===== config.mk =====
export PLATFORM = asap7
export DESIGN_NAME = mem_arbiter
export DESIGN_NICKNAME = d
export VERILOG_FILES = /design/src/rtl/mem_arbiter.sv
export SDC_FILE = /design/constraint.sdc
export NUM_CORES = 1
export LEC_CHECK = 0
export BUFFER_PORTS_ARGS = -buffer_cell BUFx2_ASAP7_75t_R
export CAP_MARGIN = 20
export CORE_MARGIN = 1
export CORE_UTILIZATION = 48
export CORNER = TC
export DETAILED_ROUTE_END_ITERATION = 16
export PLACE_DENSITY = 0.82
export SETUP_SLACK_MARGIN = 20.0
export SYNTH_ARGS = -nofsm -noshare
export SYNTH_HDL_FRONTEND = slang
export SYNTH_SLANG_ARGS = --single-unit

===== constraint.sdc =====
# times in ps, capacitances in fF
create_clock -name clk -period 270 [get_ports clk]
set_clock_uncertainty 20 [all_clocks]
set_input_delay 0 -clock clk [delete_from_list [all_inputs] [get_ports clk]]
set_output_delay 0 -clock clk [all_outputs]
set_load 5 [all_outputs]

===== src/rtl/mem_arbiter.sv =====
// mem_arbiter: two-requester arbiter in front of a single-port byte memory.
// A requester owns the memory for as long as it holds its req line; between
// owners a 2-cycle DRAIN lets in-flight reads of the departing owner return.
// Reads are tracked by a 2-stage {valid, owner} tag pipeline: memory output
// is registered once in the memory and once more here (rdata), giving
// rvalid exactly 2 cycles after the granted read cycle.
// Optional feature macro: ARB_ROUNDROBIN_EN (round-robin tie break); when it
// is undefined requester 0 always wins a tie.
//
// Handshake: reqN is held high for the whole burst; while gntN is high each
// cycle in which reqN is still high is one access (weN=1 write, weN=0 read).
// The cycle in which a requester drops reqN it is no longer issuing, so that
// cycle produces neither a write nor a read even though gntN is still high.
module mem_arbiter #(
    parameter int addr_width = 9
) (
    input  logic                  clk,
    input  logic                  reset,
    input  logic                  req0,
    input  logic                  req1,
    output logic                  gnt0,
    output logic                  gnt1,
    input  logic [addr_width-1:0] addr0,
    input  logic [addr_width-1:0] addr1,
    input  logic                  we0,
    input  logic                  we1,
    input  logic [7:0]            wdata0,
    input  logic [7:0]            wdata1,
    output logic                  rvalid0,
    output logic                  rvalid1,
    output logic [7:0]            rdata,
    output logic [addr_width-1:0] mem_raddr,
    output logic [addr_width-1:0] mem_waddr,
    output logic [7:0]            mem_data_in,
    output logic                  mem_write,
    input  logic [7:0]            mem_data_out,
    output logic [1:0]            o_dbg_state
);

    typedef enum logic [1:0] {
        ST_IDLE  = 2'd0,
        ST_OWN0  = 2'd1,
        ST_OWN1  = 2'd2,
        ST_DRAIN = 2'd3
    } state_t;

    state_t                r_state;
    state_t                w_next;
    logic [1:0]            r_drain_cnt;
    logic                  w_tie_pick1;
    logic                  w_rd0;
    logic                  w_rd1;
    logic                  w_wr0;
    logic                  w_wr1;
    logic [addr_width-1:0] w_addr;
    logic [7:0]            w_wdata;
    logic [addr_width-1:0] r_hold_addr;
    logic [7:0]            r_hold_wdata;
    logic                  r_tag1_valid;
    logic                  r_tag1_owner;
    logic                  r_tag2_valid;
    logic                  r_tag2_owner;
    logic [7:0]            r_rdata;

`ifdef ARB_ROUNDROBIN_EN
    logic r_last_owner;

    // Remember which requester was granted last; reset value 1 makes
    // requester 0 win the first tie.
    always_ff @(posedge clk or negedge reset) begin
        if (!reset) begin
            r_last_owner <= 1'b1;
        end else if (r_state == ST_IDLE && w_next == ST_OWN0) begin
            r_last_owner <= 1'b0;
        end else if (r_state == ST_IDLE && w_next == ST_OWN1) begin
            r_last_owner <= 1'b1;
        end
    end

    assign w_tie_pick1 = ~r_last_owner;
`else
    assign w_tie_pick1 = 1'b0;
`endif

    // State register.
    always_ff @(posedge clk or negedge reset) begin
        if (!reset) begin
            r_state <= ST_IDLE;
        end else begin
            r_state <= w_next;
        end
    end

    // Next-state logic; ownership only ends when the owner drops req.
    always_comb begin
        w_next = r_state;
        case (r_state)
            ST_IDLE: begin
                if (req0 && req1) begin
                    w_next = w_tie_pick1 ? ST_OWN1 : ST_OWN0;
                end else if (req0) begin
                    w_next = ST_OWN0;
                end else if (req1) begin
                    w_next = ST_OWN1;
                end
            end
            ST_OWN0:  if (!req0) w_next = ST_DRAIN;
            ST_OWN1:  if (!req1) w_next = ST_DRAIN;
            ST_DRAIN: if (r_drain_cnt == 2'd1) w_next = ST_IDLE;
            default:  w_next = ST_IDLE;
        endcase
    end

    // DRAIN cycle counter: 0 on the first DRAIN cycle, 1 on the second.
    always_ff @(posedge clk or negedge reset) begin
        if (!reset) begin
            r_drain_cnt <= 2'd0;
        end else if (r_state != ST_DRAIN) begin
            r_drain_cnt <= 2'd0;
        end else begin
            r_drain_cnt <= r_drain_cnt + 2'd1;
        end
    end

    assign gnt0        = (r_state == ST_OWN0);
    assign gnt1        = (r_state == ST_OWN1);
    assign o_dbg_state = r_state;

    assign w_rd0 = gnt0 & req0 & ~we0;
    assign w_rd1 = gnt1 & req1 & ~we1;
    assign w_wr0 = gnt0 & req0 & we0;
    assign w_wr1 = gnt1 & req1 & we1;

    assign w_addr  = gnt0 ? addr0  : (gnt1 ? addr1  : r_hold_addr);
    assign w_wdata = gnt0 ? wdata0 : (gnt1 ? wdata1 : r_hold_wdata);

    assign mem_raddr   = w_addr;
    assign mem_waddr   = w_addr;
    assign mem_data_in = w_wdata;
    assign mem_write   = w_wr0 | w_wr1;

    // Keep the last driven address/data so they hold while nobody owns memory.
    always_ff @(posedge clk or negedge reset) begin
        if (!reset) begin
            r_hold_addr  <= '0;
            r_hold_wdata <= 8'd0;
        end else begin
            r_hold_addr  <= w_addr;
            r_hold_wdata <= w_wdata;
        end
    end

    // Read tag pipeline and registered read data, aligned to the memory latency.
    always_ff @(posedge clk or negedge reset) begin
        if (!reset) begin
            r_tag1_valid <= 1'b0;
            r_tag1_owner <= 1'b0;
            r_tag2_valid <= 1'b0;
            r_tag2_owner <= 1'b0;
            r_rdata      <= 8'd0;
        end else begin
            r_tag1_valid <= w_rd0 | w_rd1;
            r_tag1_owner <= gnt1;
            r_tag2_valid <= r_tag1_valid;
            r_tag2_owner <= r_tag1_owner;
            r_rdata      <= mem_data_out;
        end
    end

    assign rdata   = r_rdata;
    assign rvalid0 = r_tag2_valid & ~r_tag2_owner;
    assign rvalid1 = r_tag2_valid &  r_tag2_owner;

endmodule

Yosys cells after proc, flatten, opt, wreduce, memory -nomap -nowiden
Cells that the tools add are included.

storage, ports and cells
  flip-flop bits (word level) = 33
  input bits = 48
  output and inout port bits = 41
  logic and storage cells = 47

cells by class
  add/sub/neg operators = 1
  equality and inequality tests = 9
  mux-type cells = 12
  bitwise operators = 13
  reduce and logical (&&, ||, !) cells = 3

operator list
  kind                 number
  $mux 9               2
  $mux 8               2
  $mux 2               7
  $and 1x1->1          8
  $ne 2x2->1 const B   4
  $pmux 2 s4           1
  $eq 2x1->1 const B   2
  $eq 2x2->1 const B   2
  $ne 4x4->1 const B   1
  $reduce_and 4->1     1
  $not 1->1            3
  $add 2x1->2 const B  1
  $logic_not 2->1      1
  $or 1x1->1           2
  $logic_and 1x1->1    1

Logic depth before layout (Yosys ltp)
Gate-level depths: netlist (run 1).

  depth after elaboration = 4
  gate-level depth with buffers = 5
  gate-level depth less buffers = 3

Least setup slack after synthesis (run 1)
OpenSTA, ideal clock, no wires.

  path type = register to output
  from = register r_state[0] (netlist: o_dbg_state[0])
  to = output mem_waddr[2]
  arrival = 243.0 ps
  required time = 250.0 ps
  setup slack = 7.0 ps
  stages on the path, launching flop included = 6
  buffers on the path = 2
  cell sequence = DFFASRHQNx1 -> INVx2 -> AND2x2 -> BUFx3 -> AO221x1 -> BUFx2

between the ends
  elaborated cells on any way between the ends = 4
  classes of those cells = 2 x eq/ne; 2 x mux

RTL lines
  item                    line  text
  from (decl)             47    state_t r_state;
  from (signal assigned)  90    r_state <= w_next;
  $eq 2x1->1              125   assign gnt0 = (r_state == ST_OWN0);
  via gnt0                21    output logic gnt0,
  $mux 9                  134   assign w_addr = gnt0 ? addr0 : (gnt1 ? addr1 : r_hold_addr);
  to (decl)               33    output logic [addr_width-1:0] mem_waddr,

The timed path passes the listed nets, and every way through them passes these cells.

Final worst setup path (run 1)
  from = register r_state[0] (netlist: o_dbg_state[0])
  to = output mem_data_in[6]

between the ends
  longest elaborated chain between the ends = 3
  elaborated cells on any way between the ends = 4
  classes of those cells = 2 x eq/ne; 2 x mux

RTL lines
  item        line  text
  $eq 2x2->1  126   assign gnt1 = (r_state == ST_OWN1);
  $mux 8      135   assign w_wdata = gnt0 ? wdata0 : (gnt1 ? wdata1 : r_hold_wdata);
  $mux 8 *    135
  to (decl)   34    output logic [7:0] mem_data_in,

Every way passes the cells marked *; elsewhere a longest branch is shown, timed or not.

==> metrics.md, run 1 <==
| Metric | Value |
|---|---|
| Adder-cell share of the synthesized area | `0%` |
| Hold/Removal Path Class | `input pin to flop` |
| Worst hold margin | `1.16 ps` |
| Synth Cell Area | `between 20 and 25 um^2` |
| Power per cell area | `27000 nW/um^2` |
| Post-synthesis area per instance | `0.163 um^2` |
| Yosys cell types | `21` |
| Die footprint | `81.6 um^2` |
| Clock latency on the worst-skew pair | `52 ps` |
| Wire per inst | `2.48 um` |
| Vias | `~3000` |
| Share of cells above drive strength 1 | `71.2%` |
| Detailed-route vias per instance | `6.44` |
| Simple-gate share of the synthesized area | `16.6%` |
| CTS tree | `done` |
| Worst-path clk slew | `roughly 40 ps` |
| Starting DRT DRC Count | `73` |
| Nets | `457` |
| Placed cell areas | `32.4 um^2` |
| CP Max Fanout | `14` |
| H-Tree Depth | `2` |
| Die X-Extent | `9.03 um` |
| Async SR Flop Fraction | `between 90% and 100%` |
| Fin Setup TNS | `-906 ps` |
| Placer Congestion | `0.535` |
| Final core occ | `98.1%` |
| Root Driver | `BUFx2` |
| Largest family of logic cells by synthesized area | `compound AO/OA/AOI/OAI gates` |
| Core ar. | `between 40 and 50 um^2` |
| Most common cell in the netlist | `DFFASRHQNx1` |
| RSZ-0062 raised after global routing | `yes` |
| Synthesized instance count | `146` |
| Top cells by area, synth | `DFFASRHQNx1 53%, AO31x2 8.8%, NAND2x1 6.6%` |
| Post-Layout Cell Count | `460` |
| Crit-path cells | `BUFx4f -> NAND2x1 -> OA211x2 -> AO31x2 -> BUFx2` |
| IO buf count | `88` |
| Delay of the slowest cell on the worst path | `82 ps` |
| Max VDD drop | `6.38 mV` |
| Crit path launch type | `flop` |
| YS warnings | `1` |
| Share of the synthesized area in the top cell type | `52.7%` |
| Ant diodes | `0` |
| Antenna Nets Post-Route | `0` |
| Failing checks | `negative setup slack` |
| Vias in the first global route | `2580` |
| DRT Pass-1 Iters | `6` |
| Cell Rows | `25` |
| Final setup viols | `27` |
| Area leader, netlist | `DFFASRHQNx1` |
| Critical Path RT | `~250 ps` |
| Aggregate global-route resource usage | `12.6%` |
| First-pass GRT wire length | `1220 um` |
| Detailed Route WL | `1140 um` |
| Pin count of the biggest net entering global routing | `34` |
| DRC Markers | `0` |
| Grt ovf | `0` |
| LEAKAGE | `36.3 nW` |
| #FFs+latches synth | `33` |
| Detailed Place HPWL | `387 um` |
| Final Critical Period | `309 ps` |
| Main flop type after synthesis | `DFFASRHQNx1` |
| Slew @ Worst Pin | `approximately 150 ps` |
| Fin crit share | `114%` |
| Die H | `9.03 um` |
| Top cells by count, synth | `33 x DFFASRHQNx1, 18 x NAND2x1, 16 x INVx1, 14 x BUFx2` |
| Area Growth Syn to Fin | `94.3%` |
| Slew Viols, Final | `0` |
| WS Path Type | `flop to output port` |
| Fin area | `46.1 um^2` |
| Compound-gate portion of the synthesized area | `between 20% and 30%` |
| Relative slew slack | `53.6%` |
| Clock sink count | `33` |
| Arrival @ worst endpoint | `~290 ps` |
| Fin. Hold Viols | `0` |
| Fmax | `roughly 3.2 GHz` |
| Xor-xnor portion of the synthesized cell area | `1.35%` |
| Max Root-Sink Buffers | `2` |
| # IOs | `just under 90` |
| Status | `complete, but fails checks` |
| Initial core utilization | `roughly half` |
| FILL cells | `41` |
| # Max-Cap Violations | `0` |
| Placed insts | `approximately 300` |
| Worst path slowest cell | `DFFASRHQNx1` |
| Setup crit end kind | `output port` |
| CTS Buf Count | `5` |
| Sequential area share after synthesis | `52.7%` |
| Setup WS post-layout | `-39.0 ps` |
-- where the power goes --
| part | total [W] | switching, W | internal [W] |
|---|---|---|---|
| Combinational | 0.000881 | 0.000459 | 0.000421 |
| Clock | 0.000109 | 0.0000572 | 0.0000516 |
| Sequential | 0.000258 | 0.0000469 | 0.000211 |
| Total | 0.00125 | 0.000563 | 0.000684 |
-- placed cells by master, fill, tap and decap left out, types with 6 or more instances in the layout --
cell type and instances:
BUFx2 203, BUFx3 15, DFFASRHQNx1 33, NAND2x1 18, INVx1 16, OR2x2 9
TIEHIx1 33, AO221x2 6, AO31x2 9, NOR2x1 9, BUFx6f 24, OA211x2 9
-- registers in the layout (all words and copies together) (netlist names) --
name	count
o_dbg_state	2
r_tag1_owner	1
r_tag1_valid	1
r_hold_addr	9
rdata	8
r_tag2_valid	1
r_tag2_owner	1
r_drain_cnt	2
r_hold_wdata	8
-- per-layer routing --
metal	wire [um]	vias to the layer above	track usage (%)
M1	-	972	-
M2	267	1491	19.5
M3	598	392	30.7
M4	161	109	4.64
M5	116	0	5.83
M6	0	0	0
M7	0	-	0
-- area by class of cell --
cell class / count / area (um^2) / share of cell area [%]
Clock inverter: 1 / 0.0875 / 0.190
Tie cell: 33 / 1.44 / 3.13
Multi-Input combinational cell: 78 / 9.45 / 20.5
Timing Repair Buffer: 240 / 19.6 / 42.5
Clock buffer: 7 / 0.773 / 1.67
Sequential cell: 33 / 12.5 / 27.1
Tap cell: 50 / 1.46 / 3.16
Inverter: 18 / 0.831 / 1.80
-- cells by family after synthesis --
group                  after synthesis
buffers and inverters               35
other                                1
flip-flops                          33
AND/OR/NAND/NOR                     45
AO/OA/AOI/OAI                       30
XOR/XNOR                             2
-- repair_timing --
item                                   in CTS  in global routing
pin swaps                                   9                  5
cloned                                      2                  2
endpoints found under the hold margin      61                 17
setup endpoints to repair                  29                 36
gates resized for setup                    67                 16
hold buffers                              102                 35
setup buffers                               4                  3
-- worst max-delay path: cells and delay by family, from the launching register on --
| kind | cells | cell delay [ps] |
|---|---|---|
| simple gates | 1 | 22 |
| compound gates | 2 | 60 |
| flops | 1 | 82 |
| buf+inv | 2 | 69 |
-- stage by stage --
stage / total power, W / worst slack [ps]
after CTS: 0.00114 / -25.6
after floorplan: 0.000734 / 21.5
after global placement: 0.000847 / 35.2
final: 0.00125 / -39.0
after global routing: 0.00126 / -42.1
after detailed placement: 0.000851 / 34.2
-- path summary, 6_finish.rpt --
path | startpoint | end | slack [ps] | depth (start not counted)
min reg2reg | r_tag1_valid | r_tag2_valid | 21 | 1
min | wdata1[5] | r_hold_wdata[5] | 1 | 5
max reg2reg | o_dbg_state[0] | r_hold_addr[1] | 10 | 6
max | o_dbg_state[0] | mem_data_in[6] | -39 | 5
min in group asynchronous | reset | r_hold_addr[2] | 8 | 5
max in group asynchronous | reset | r_hold_wdata[4] | 185 | 5
(Power assumes the default switching activity.)
==> run 2: changes to the inputs <==
--- a/config.mk
+++ b/config.mk
@@ -7,7 +7,8 @@
 export LEC_CHECK = 0
 export BUFFER_PORTS_ARGS = -buffer_cell BUFx2_ASAP7_75t_R
 export CAP_MARGIN = 20
-export CORE_MARGIN = 1
+export CORE_ASPECT_RATIO = 1.4
+export CORE_MARGIN = 2
 export CORE_UTILIZATION = 48
 export CORNER = TC
 export DETAILED_ROUTE_END_ITERATION = 16
==> run 2 against run 1 <==
Effect of this change:
- the run now fails in 5_1_grt
- synthesized area unchanged
- synthesized cell count unchanged
==> metrics.md, run 2 <==
| Metric | Value |
|---|---|
| Status | `aborted with a tool error` |
| Last step reached | `5_1_grt` |
| Error msg | `[ERROR DPL-0033] detailed placement checks failed during check placement.` |
| Die X-Extent | `9.95 um (+10%)` |
| Worst Endpoint after GRT Repair | `mem_waddr[1]` |
| Sequential area share after synthesis | `52.7% (unchanged)` |
| Main flop type after synthesis | `DFFASRHQNx1` |
| IO buf count | `88 (unchanged)` |
| Area leader, netlist | `DFFASRHQNx1` |
| Clock sink count | `33 (unchanged)` |
| Placed insts | `314 (+3.0%)` |
| Synthesized instance count | `146 (unchanged)` |
| Placer Congestion | `0.526 (-1.6%)` |
| Top cells by count, synth | `33 x DFFASRHQNx1, 18 x NAND2x1, 16 x INVx1, 14 x BUFx2` |
| CTS Buf Count | `5 (unchanged)` |
| Synth Cell Area | `23.8 um^2 (unchanged)` |
| Pin count of the biggest net entering global routing | `34` |
| #FFs+latches synth | `33 (unchanged)` |
| Detailed Place HPWL | `497 um (+28%)` |
| # IOs | `89 (unchanged)` |
| Max Root-Sink Buffers | `2 (unchanged)` |
| Share of the synthesized area in the top cell type | `52.7% (unchanged)` |
| Die H | `12.3 um (+36%)` |
| Root Driver | `BUFx2` |
| Most common cell in the netlist | `DFFASRHQNx1` |
| Post-synthesis area per instance | `0.163 um^2 (unchanged)` |
| Yosys cell types | `21 (unchanged)` |
| Initial core utilization | `49.8% (-0.70 points)` |
| Async SR Flop Fraction | `100% (unchanged)` |
| H-Tree Depth | `2 (unchanged)` |
| YS warnings | `1 (unchanged)` |
| Cell Rows | `30 (+20%)` |
| Top cells by area, synth | `DFFASRHQNx1 53%, AO31x2 8.8%, NAND2x1 6.6%` |
| Worst_ep kind | `output port` |
==> run 2: cell counts after synthesis <==
No cell type changed its count.
==> run 2: per-stage QoR <==
step	hold slack [ps]	TNS, ps	utilization [%]	area, um^2	setup WS, ps
floorplan	-41.2	0	-	25.3	21.5
global placement	-14.5	0	68.3	32.6	24.1
CTS	-43.3	-424	88.8	42.3	-22.3
detailed placement	-14.5	0	68.3	32.6	19.1
==> run 2: repair_timing <==
action                                  CTS
setup buffers                             2
endpoints found under the hold margin    61
gates cloned                              1
pin swaps                                 2
endpoints found under the setup margin   30
gates resized for setup                  55
hold buffers                            101
==> run 2: kinds of logic after synthesis <==
kind of cell,count (synthesis),share of synthesized area [%]
AO/OA/AOI/OAI,30,20.3
flip-flops,33,52.7
AND/OR/NAND/NOR,45,16.6
other,1,0.184
buffers and inverters,35,8.84
XOR/XNOR,2,1.35
==> run 3: changes to the inputs <==
==> config.mk (replaced) <==
export PLATFORM = asap7
export DESIGN_NAME = mem_arbiter
export DESIGN_NICKNAME = d
export VERILOG_FILES = /design/src/rtl/mem_arbiter.sv
export SDC_FILE = /design/constraint.sdc
export NUM_CORES = 1
export LEC_CHECK = 0
export BUFFER_PORTS_ARGS = -buffer_cell BUFx2_ASAP7_75t_R
export CAP_MARGIN = 20
export CORE_AREA = 2 2 10.1 10.3
export CORNER = TC
export DETAILED_ROUTE_END_ITERATION = 16
export DIE_AREA = 0 0 12.1 12.3
export PLACE_DENSITY_LB_ADDON = 0.15
export SYNTH_ARGS = -nofsm -noshare
export SYNTH_HDL_FRONTEND = slang
export SYNTH_SLANG_ARGS = --single-unit
==> run 3 against run 2 <==
Effect of this change:
- the flow now finishes, with violations (negative setup slack)
==> metrics.md, run 3 (synthesis gave the netlist of run 1 again) <==
| Metric | Value |
|---|---|
| # IOs | `89 (unchanged)` |
| RSZ-0062 raised after global routing | `yes` |
| Setup crit end kind | `output port` |
| Place WS | `29.5 ps (+10.4 ps)` |
| Relative slew slack | `a little over half` |
| R2R Path End | `r_hold_addr[6]` |
| Wire per inst | `1.68 um` |
| Status | `complete, but fails checks` |
| Die X-Extent | `12.1 um (+22%)` |
| Die footprint | `~150 um^2` |
| Power per cell area | `around 25000 nW/um^2` |
| Pin count of the biggest net entering global routing | `34` |
| CTS tree | `done` |
| Nets | `441` |
| Final Power | `approximately 0.0011 W` |
| Core ar. | `65.2 um^2` |
| Root Driver | `BUFx2` |
| Initial core utilization | `36.4% (-13 points)` |
| LEAKAGE | `30.9 nW` |
| Max VDD drop | `4.57 mV` |
| Worst-path clk slew | `28 ps` |
| Starting DRT DRC Count | `42` |
| Crit path launch type | `flop` |
| Area Growth Syn to Fin | `81.5%` |
| Cell Rows | `30 (unchanged)` |
| Fin area | `around 43 um^2` |
| Number of flip-flops in the largest register | `9` |
| Fmax | `around 3.4 GHz` |
| Post-Layout Cell Count | `approximately 450` |
| Final setup viols | `27` |
| RR Startpoint | `o_dbg_state[0]` |
| H-Tree Depth | `2 (unchanged)` |
| Clock latency on the worst-skew pair | `49 ps` |
| Setup WS post-layout | `-27.3 ps` |
| Placer Congestion | `0.536 (+1.8%)` |
| Critical Path RT | `~250 ps` |
| # Max-Cap Violations | `0` |
| Grt ovf | `0` |
| Setup slack, reg-to-reg | `10 ps` |
| DRC Markers | `0` |
| Arrival @ worst endpoint | `approximately 280 ps` |
| Vias in the first global route | `2272` |
| Detailed Route WL | `761 um` |
| CP startpoint | `o_dbg_state[0]` |
| Aggregate global-route resource usage | `5.98%` |
| Fin Setup TNS | `-605 ps` |
| Highest-count cells in the layout ignoring fill and taps | `206 x BUFx2, 33 x DFFASRHQNx1, 33 x TIEHIx1, 20 x BUFx3, 18 x NAND2x1` |
| Slew Viols, Final | `0` |
| Max Root-Sink Buffers | `2 (unchanged)` |
| Share of cells above drive strength 1 | `68.4%` |
| Failing checks | `negative setup slack` |
| Die H | `12.3 um (-0.19%)` |
| WS Path Type | `flop to output port` |
| IO buf count | `88 (unchanged)` |
| DRT Pass-1 Iters | `4` |
| First-pass GRT wire length | `1150 um` |
| Final Critical Period | `297 ps` |
| Slew @ Worst Pin | `144 ps` |
| Placed cell areas | `32.5 um^2 (about the same)` |
| Clock sink count | `33 (unchanged)` |
| Biggest register | `r_hold_addr` |
| Most common cell after layout, fill and taps aside | `BUFx2` |
| Fin. Hold Viols | `0` |
| Detailed Place HPWL | `479 um (-3.7%)` |
| Antenna Nets Post-Route | `0` |
| Ant diodes | `0` |
| CTS Buf Count | `5 (unchanged)` |
| Fin crit share | `110%` |
| Worst reg-to-reg path cell count | `5` |
| Detailed-route vias per instance | `5.28` |
| Vias | `around 2400` |
| CP Capture Point | `mem_data_in[3]` |
| CP Max Fanout | `15` |
| FILL cells | `352` |
| Placed insts | `314 (unchanged)` |
| Hold/Removal Path Class | `input pin to flop` |
[run 3: worst min path at each step]
stage          slack [ps]         endpoint  cells after the start            start
3_3_place_gp          -15         rdata[6]                      1  mem_data_out[6]
2_1_floorplan         -41   o_dbg_state[0]                      0            reset
5_1_grt               0.1  r_hold_wdata[2]                      5        wdata0[2]
4_1_cts               -30  r_hold_wdata[0]                      3        wdata1[0]
6_report                5  r_hold_wdata[2]                      5        wdata0[2]
3_5_place_dp          -14         rdata[1]                      1  mem_data_out[1]
[run 3: where the power goes]
part / total, W / internal (W) / switching (W)
Combinational: 0.000730 / 0.000327 / 0.000404
Clock: 0.0000782 / 0.0000344 / 0.0000438
Sequential: 0.000248 / 0.000211 / 0.0000366
Total: 0.00106 / 0.000572 / 0.000484
[run 3: metal layers]
metal | global-route usage (%) | routed length, um | vias up
M2 | 11.5 | 258 | 1241
M4 | 2.96 | 73 | 57
M3 | 11.6 | 363 | 150
M5 | 3.33 | 66 | 0
M7 | 0 | 0 | -
M1 | - | - | 938
M6 | 0 | 0 | 0
[run 3: repair_timing]
action,4_1_cts,5_1_grt
pin swaps,2,1
cloned,1,0
hold buffers,101,27
setup buffers,3,0
gates resized for setup,18,1
hold endpoints to repair,61,18
setup endpoints to repair,27,28
[run 3: area by class of cell]
type / instances / area [um^2] / share of cell area (%)
clock buffer: 6 / 0.569 / 1.32
inverter: 18 / 0.816 / 1.89
timing repair buffer: 224 / 16.8 / 38.9
multi-input combinational: 78 / 9.24 / 21.4
tie: 33 / 1.44 / 3.35
sequential: 33 / 12.5 / 29.0
tap: 60 / 1.75 / 4.06
[run 3: critical path, cell delays in order, from the launching register on]
cell and delay, ps:
DFFASRHQNx1 79, BUFx5 43, NAND2x1 18, OA211x2 28, AO31x2 25, BUFx2 28
[run 3: metrics by stage]
step	utilization, %	hold WS [ps]
global route	66.2	0.107
CTS	63.1	-29.7
floorplan	-	-41.2
finish	66.2	4.80
detailed placement	49.9	-14.4
global placement	49.9	-14.5
==> run 4: changes to the inputs <==
--- a/config.mk
+++ b/config.mk
@@ -7,10 +7,12 @@
 export LEC_CHECK = 0
 export BUFFER_PORTS_ARGS = -buffer_cell BUFx2_ASAP7_75t_R
 export CAP_MARGIN = 20
-export CORE_AREA = 2 2 10.1 10.3
+export CELL_PAD_IN_SITES_DETAIL_PLACEMENT = 0
+export CELL_PAD_IN_SITES_GLOBAL_PLACEMENT = 2
+export CORE_MARGIN = 2
+export CORE_UTILIZATION = 30
 export CORNER = TC
 export DETAILED_ROUTE_END_ITERATION = 16
-export DIE_AREA = 0 0 12.1 12.3
 export PLACE_DENSITY_LB_ADDON = 0.15
 export SYNTH_ARGS = -nofsm -noshare
 export SYNTH_HDL_FRONTEND = slang
==> run 4 against run 3 <==
Effect of this change:
- clock power is 37% higher
- highest routed layer unchanged
- critical endpoint is now mem_waddr[7]
- the flow still finishes with violations (negative setup slack)
- sequential power is 2% higher
- via count is 0.67% higher
- die area is 12% higher
- critical path depth is 1 lower
==> metrics.md, run 4 (synthesis gave the netlist of run 1 again) <==
| Metric | Value |
|---|---|
| Setup crit end kind | `output port` |
| Detailed-route vias per instance | `5.13 (-2.8%)` |
| RSZ-0062 raised after global routing | `yes` |
| M2 WL | `260 um (+0.78%)` |
| Final Critical Period | `296 ps (-1.57 ps)` |
| Initial core utilization | `31.2% (-5.2 points)` |
| Fin. Hold Viols | `0 (unchanged)` |
| Highest-count cells in the layout ignoring fill and taps | `195 x BUFx2, 33 x DFFASRHQNx1, 33 x TIEHIx1, 23 x BUFx3, 18 x BUFx6f` |
| Max VDD drop | `5.70 mV (+25%)` |
| Ant diodes | `0 (unchanged)` |
| Nets | `451 (+2.3%)` |
| Relative slew slack | `51.9% (-3.1 points)` |
| Sequential Power Share | `20.8% (-2.7 points)` |
| Antenna Nets Post-Route | `0 (unchanged)` |
| Share of cells above drive strength 1 | `70.8% (+2.4 points)` |
| Fmax | `3.38 GHz (+0.53%)` |
| Slew Viols, Final | `0 (unchanged)` |
| Die H | `12.9 um (+4.9%)` |
| CP startpoint | `o_dbg_state[0]` |
| Most common cell after layout, fill and taps aside | `BUFx2` |
| Fin area | `46.4 um^2 (+7.6%)` |
| DRC Markers | `0 (unchanged)` |
| Placed cell areas | `32.7 um^2 (+0.45%)` |
| Sw Ratio | `42.7% (-3.1 points)` |
| Die footprint | `166 um^2 (+12%)` |
| Clock latency on the worst-skew pair | `51 ps (about the same)` |
| Detailed Place HPWL | `488 um (+1.9%)` |
| Int Pwr | `0.000698 W (+22%)` |
| Arrival @ worst endpoint | `276 ps (-2 ps)` |
| # IOs | `89 (unchanged)` |
| Root Driver | `BUFx2` |
| Cell family with most CP delay | `flip-flops` |
| Worst-path clk slew | `32 ps (+4 ps)` |
| WL M3 | `349 um (-3.9%)` |
| Top sig layer | `M5` |
| Status | `complete, but fails checks` |
| First-pass GRT wire length | `1100 um (-3.7%)` |
| Core ar. | `76.0 um^2 (+17%)` |
| Hold/Removal Path Class | `input pin to flop` |
| IO buf count | `88 (unchanged)` |
| Delay of the slowest cell on the worst path | `78 ps (about the same)` |
| CTS Buf Count | `5 (unchanged)` |
| Vias in the first global route | `2216 (-2.5%)` |
| Power per cell area | `26300 nW/um^2 (+7.2%)` |
| Die X-Extent | `12.9 um (+6.6%)` |
| # Max-Cap Violations | `0 (unchanged)` |
| Cell Rows | `32 (+6.7%)` |
| Place WS | `29.8 ps (+0.337 ps)` |
| Crit path launch type | `flop` |
| Biggest register | `r_hold_addr` |
| LEAKAGE | `36.2 nW (+17%)` |
| Clk pwr share | `8.8% (+1.4 points)` |
| Worst path slowest cell | `DFFASRHQNx1` |
| M4 WL | `85 um (+16%)` |
| Slew @ Worst Pin | `154 ps (+9.77 ps)` |
| Setup WS post-layout | `-25.7 ps (+1.57 ps)` |
| Net switching power | `0.000520 W (+7.4%)` |
| Hold wc startpoint | `wdata0[7]` |
| Placer Congestion | `0.526 (-1.8%)` |
| CTS tree | `done` |
| WP buf/inv | `1 (-1)` |
| Combinational fraction of design power | `70.5% (+1.4 points)` |
| H-Tree Depth | `2 (unchanged)` |
| RR Startpoint | `o_dbg_state[0]` |
| Vias | `2402 (+0.67%)` |
| Clock sink count | `33 (unchanged)` |
| Number of flip-flops in the largest register | `9 (unchanged)` |
| Pin count of the biggest net entering global routing | `34 (unchanged)` |
| Detailed Route WL | `756 um (-0.66%)` |
| Aggregate global-route resource usage | `5.20% (-0.79 points)` |
| WS Path Type | `flop to output port` |
| Failing checks | `negative setup slack` |
| FILL cells | `440 (+25%)` |
| Wire per inst | `1.62 um (-4.1%)` |
| Multi-input logic area | `9.71 um^2 (+5.0%)` |
| Starting DRT DRC Count | `39 (-7.1%)` |
| DRT Pass-1 Iters | `3 (-1)` |
| Critical Path RT | `250 ps (about the same)` |
| Max Root-Sink Buffers | `2 (unchanged)` |
| Crit-path cells | `XOR2x2 -> NOR2x1 -> AO221x1 -> BUFx3` |
| Final setup viols | `27 (unchanged)` |
| Storage cell area | `12.5 um^2 (unchanged)` |
| Area Growth Syn to Fin | `95.3%` |
| Fin crit share | `110% (-0.58 points)` |
| CP Max Fanout | `8 (-7)` |
| Grt ovf | `0 (unchanged)` |
| Worst hold margin | `3.62 ps (-1.17 ps)` |
-- run 4: cell types whose count changed in the layout (fill, tap and decap cells not counted) --
cell / previous run / this run
NAND2x1: 18 / 12
BUFx12f: 0 / 2
NAND2x2: 0 / 6
AND2x4: 1 / 3
BUFx8: 0 / 2
BUFx6f: 1 / 18
BUFx2: 206 / 195
BUFx3: 20 / 23
AND2x2: 3 / 1
BUFx5: 1 / 0
-- run 4: what timing repair did --
item	4_1_cts	5_1_grt
endpoints found under the hold margin	61	18
setup buffers	6	3
cloned	1	2
setup endpoints to repair	27	27
gates resized for setup	23	52
pin swaps	3	13
hold buffers	101	28
-- run 4: power by group through the flow --
stage / clock (W) / combinational (W) / sequential (W)
3_5_place_dp: 0 / 0.000603 / 0.000250
3_3_place_gp: 0 / 0.000602 / 0.000252
4_1_cts: 0.000110 / 0.000741 / 0.000248
2_1_floorplan: 0 / 0.000469 / 0.000250
6_report: 0.000107 / 0.000858 / 0.000253
5_1_grt: 0.000113 / 0.000891 / 0.000256
-- run 4: through the flow --
| step | total power, W | instances | util [%] | TNS [ps] |
|---|---|---|---|---|
| final | 0.00122 | 468 | 61.0 | -573 |
| after global routing | 0.00126 | 468 | 61.0 | -841 |
| after CTS | 0.00110 | 435 | 55.4 | -676 |
| after detailed placement | 0.000853 | 319 | 43.0 | 0 |
| after global placement | 0.000854 | 319 | 43.0 | 0 |
| after floorplan | 0.000719 | 178 | - | 0 |
-- run 4: area by class of cell --
cell class	instances	area share (%)
timing repair buffer	234	41.2
sequential	33	27.0
multi-input combinational	78	20.9
tap	64	4.02
tie	33	3.11
clock buffer	8	1.98
inverter	18	1.76
-- run 4: tightest hold or removal path, delay by kind of cell --
family,cells,cell delay (ps)
compound gates,2,45
buf+inv,3,49
-- run 4: final timing paths --
path                            slack [ps]  depth (start not counted)         endpoint
worst max-delay path                   -26                          4     mem_waddr[7]
worst min-delay path                     4                          5  r_hold_wdata[7]
worst max register to register          12                          6   r_hold_addr[4]
worst min register to register          22                          1     r_tag2_owner
max in group asynchronous              180                          5   r_hold_addr[6]
min in group asynchronous                6                          5  r_hold_wdata[4]
-- run 4: metal layers --
layer  up-vias  global-route usage (%)
M7           -                       0
M3         134                    9.99
M6           0                       0
M2        1253                    10.2
M5           0                    2.50
M4          55                    2.94
M1         960                       -
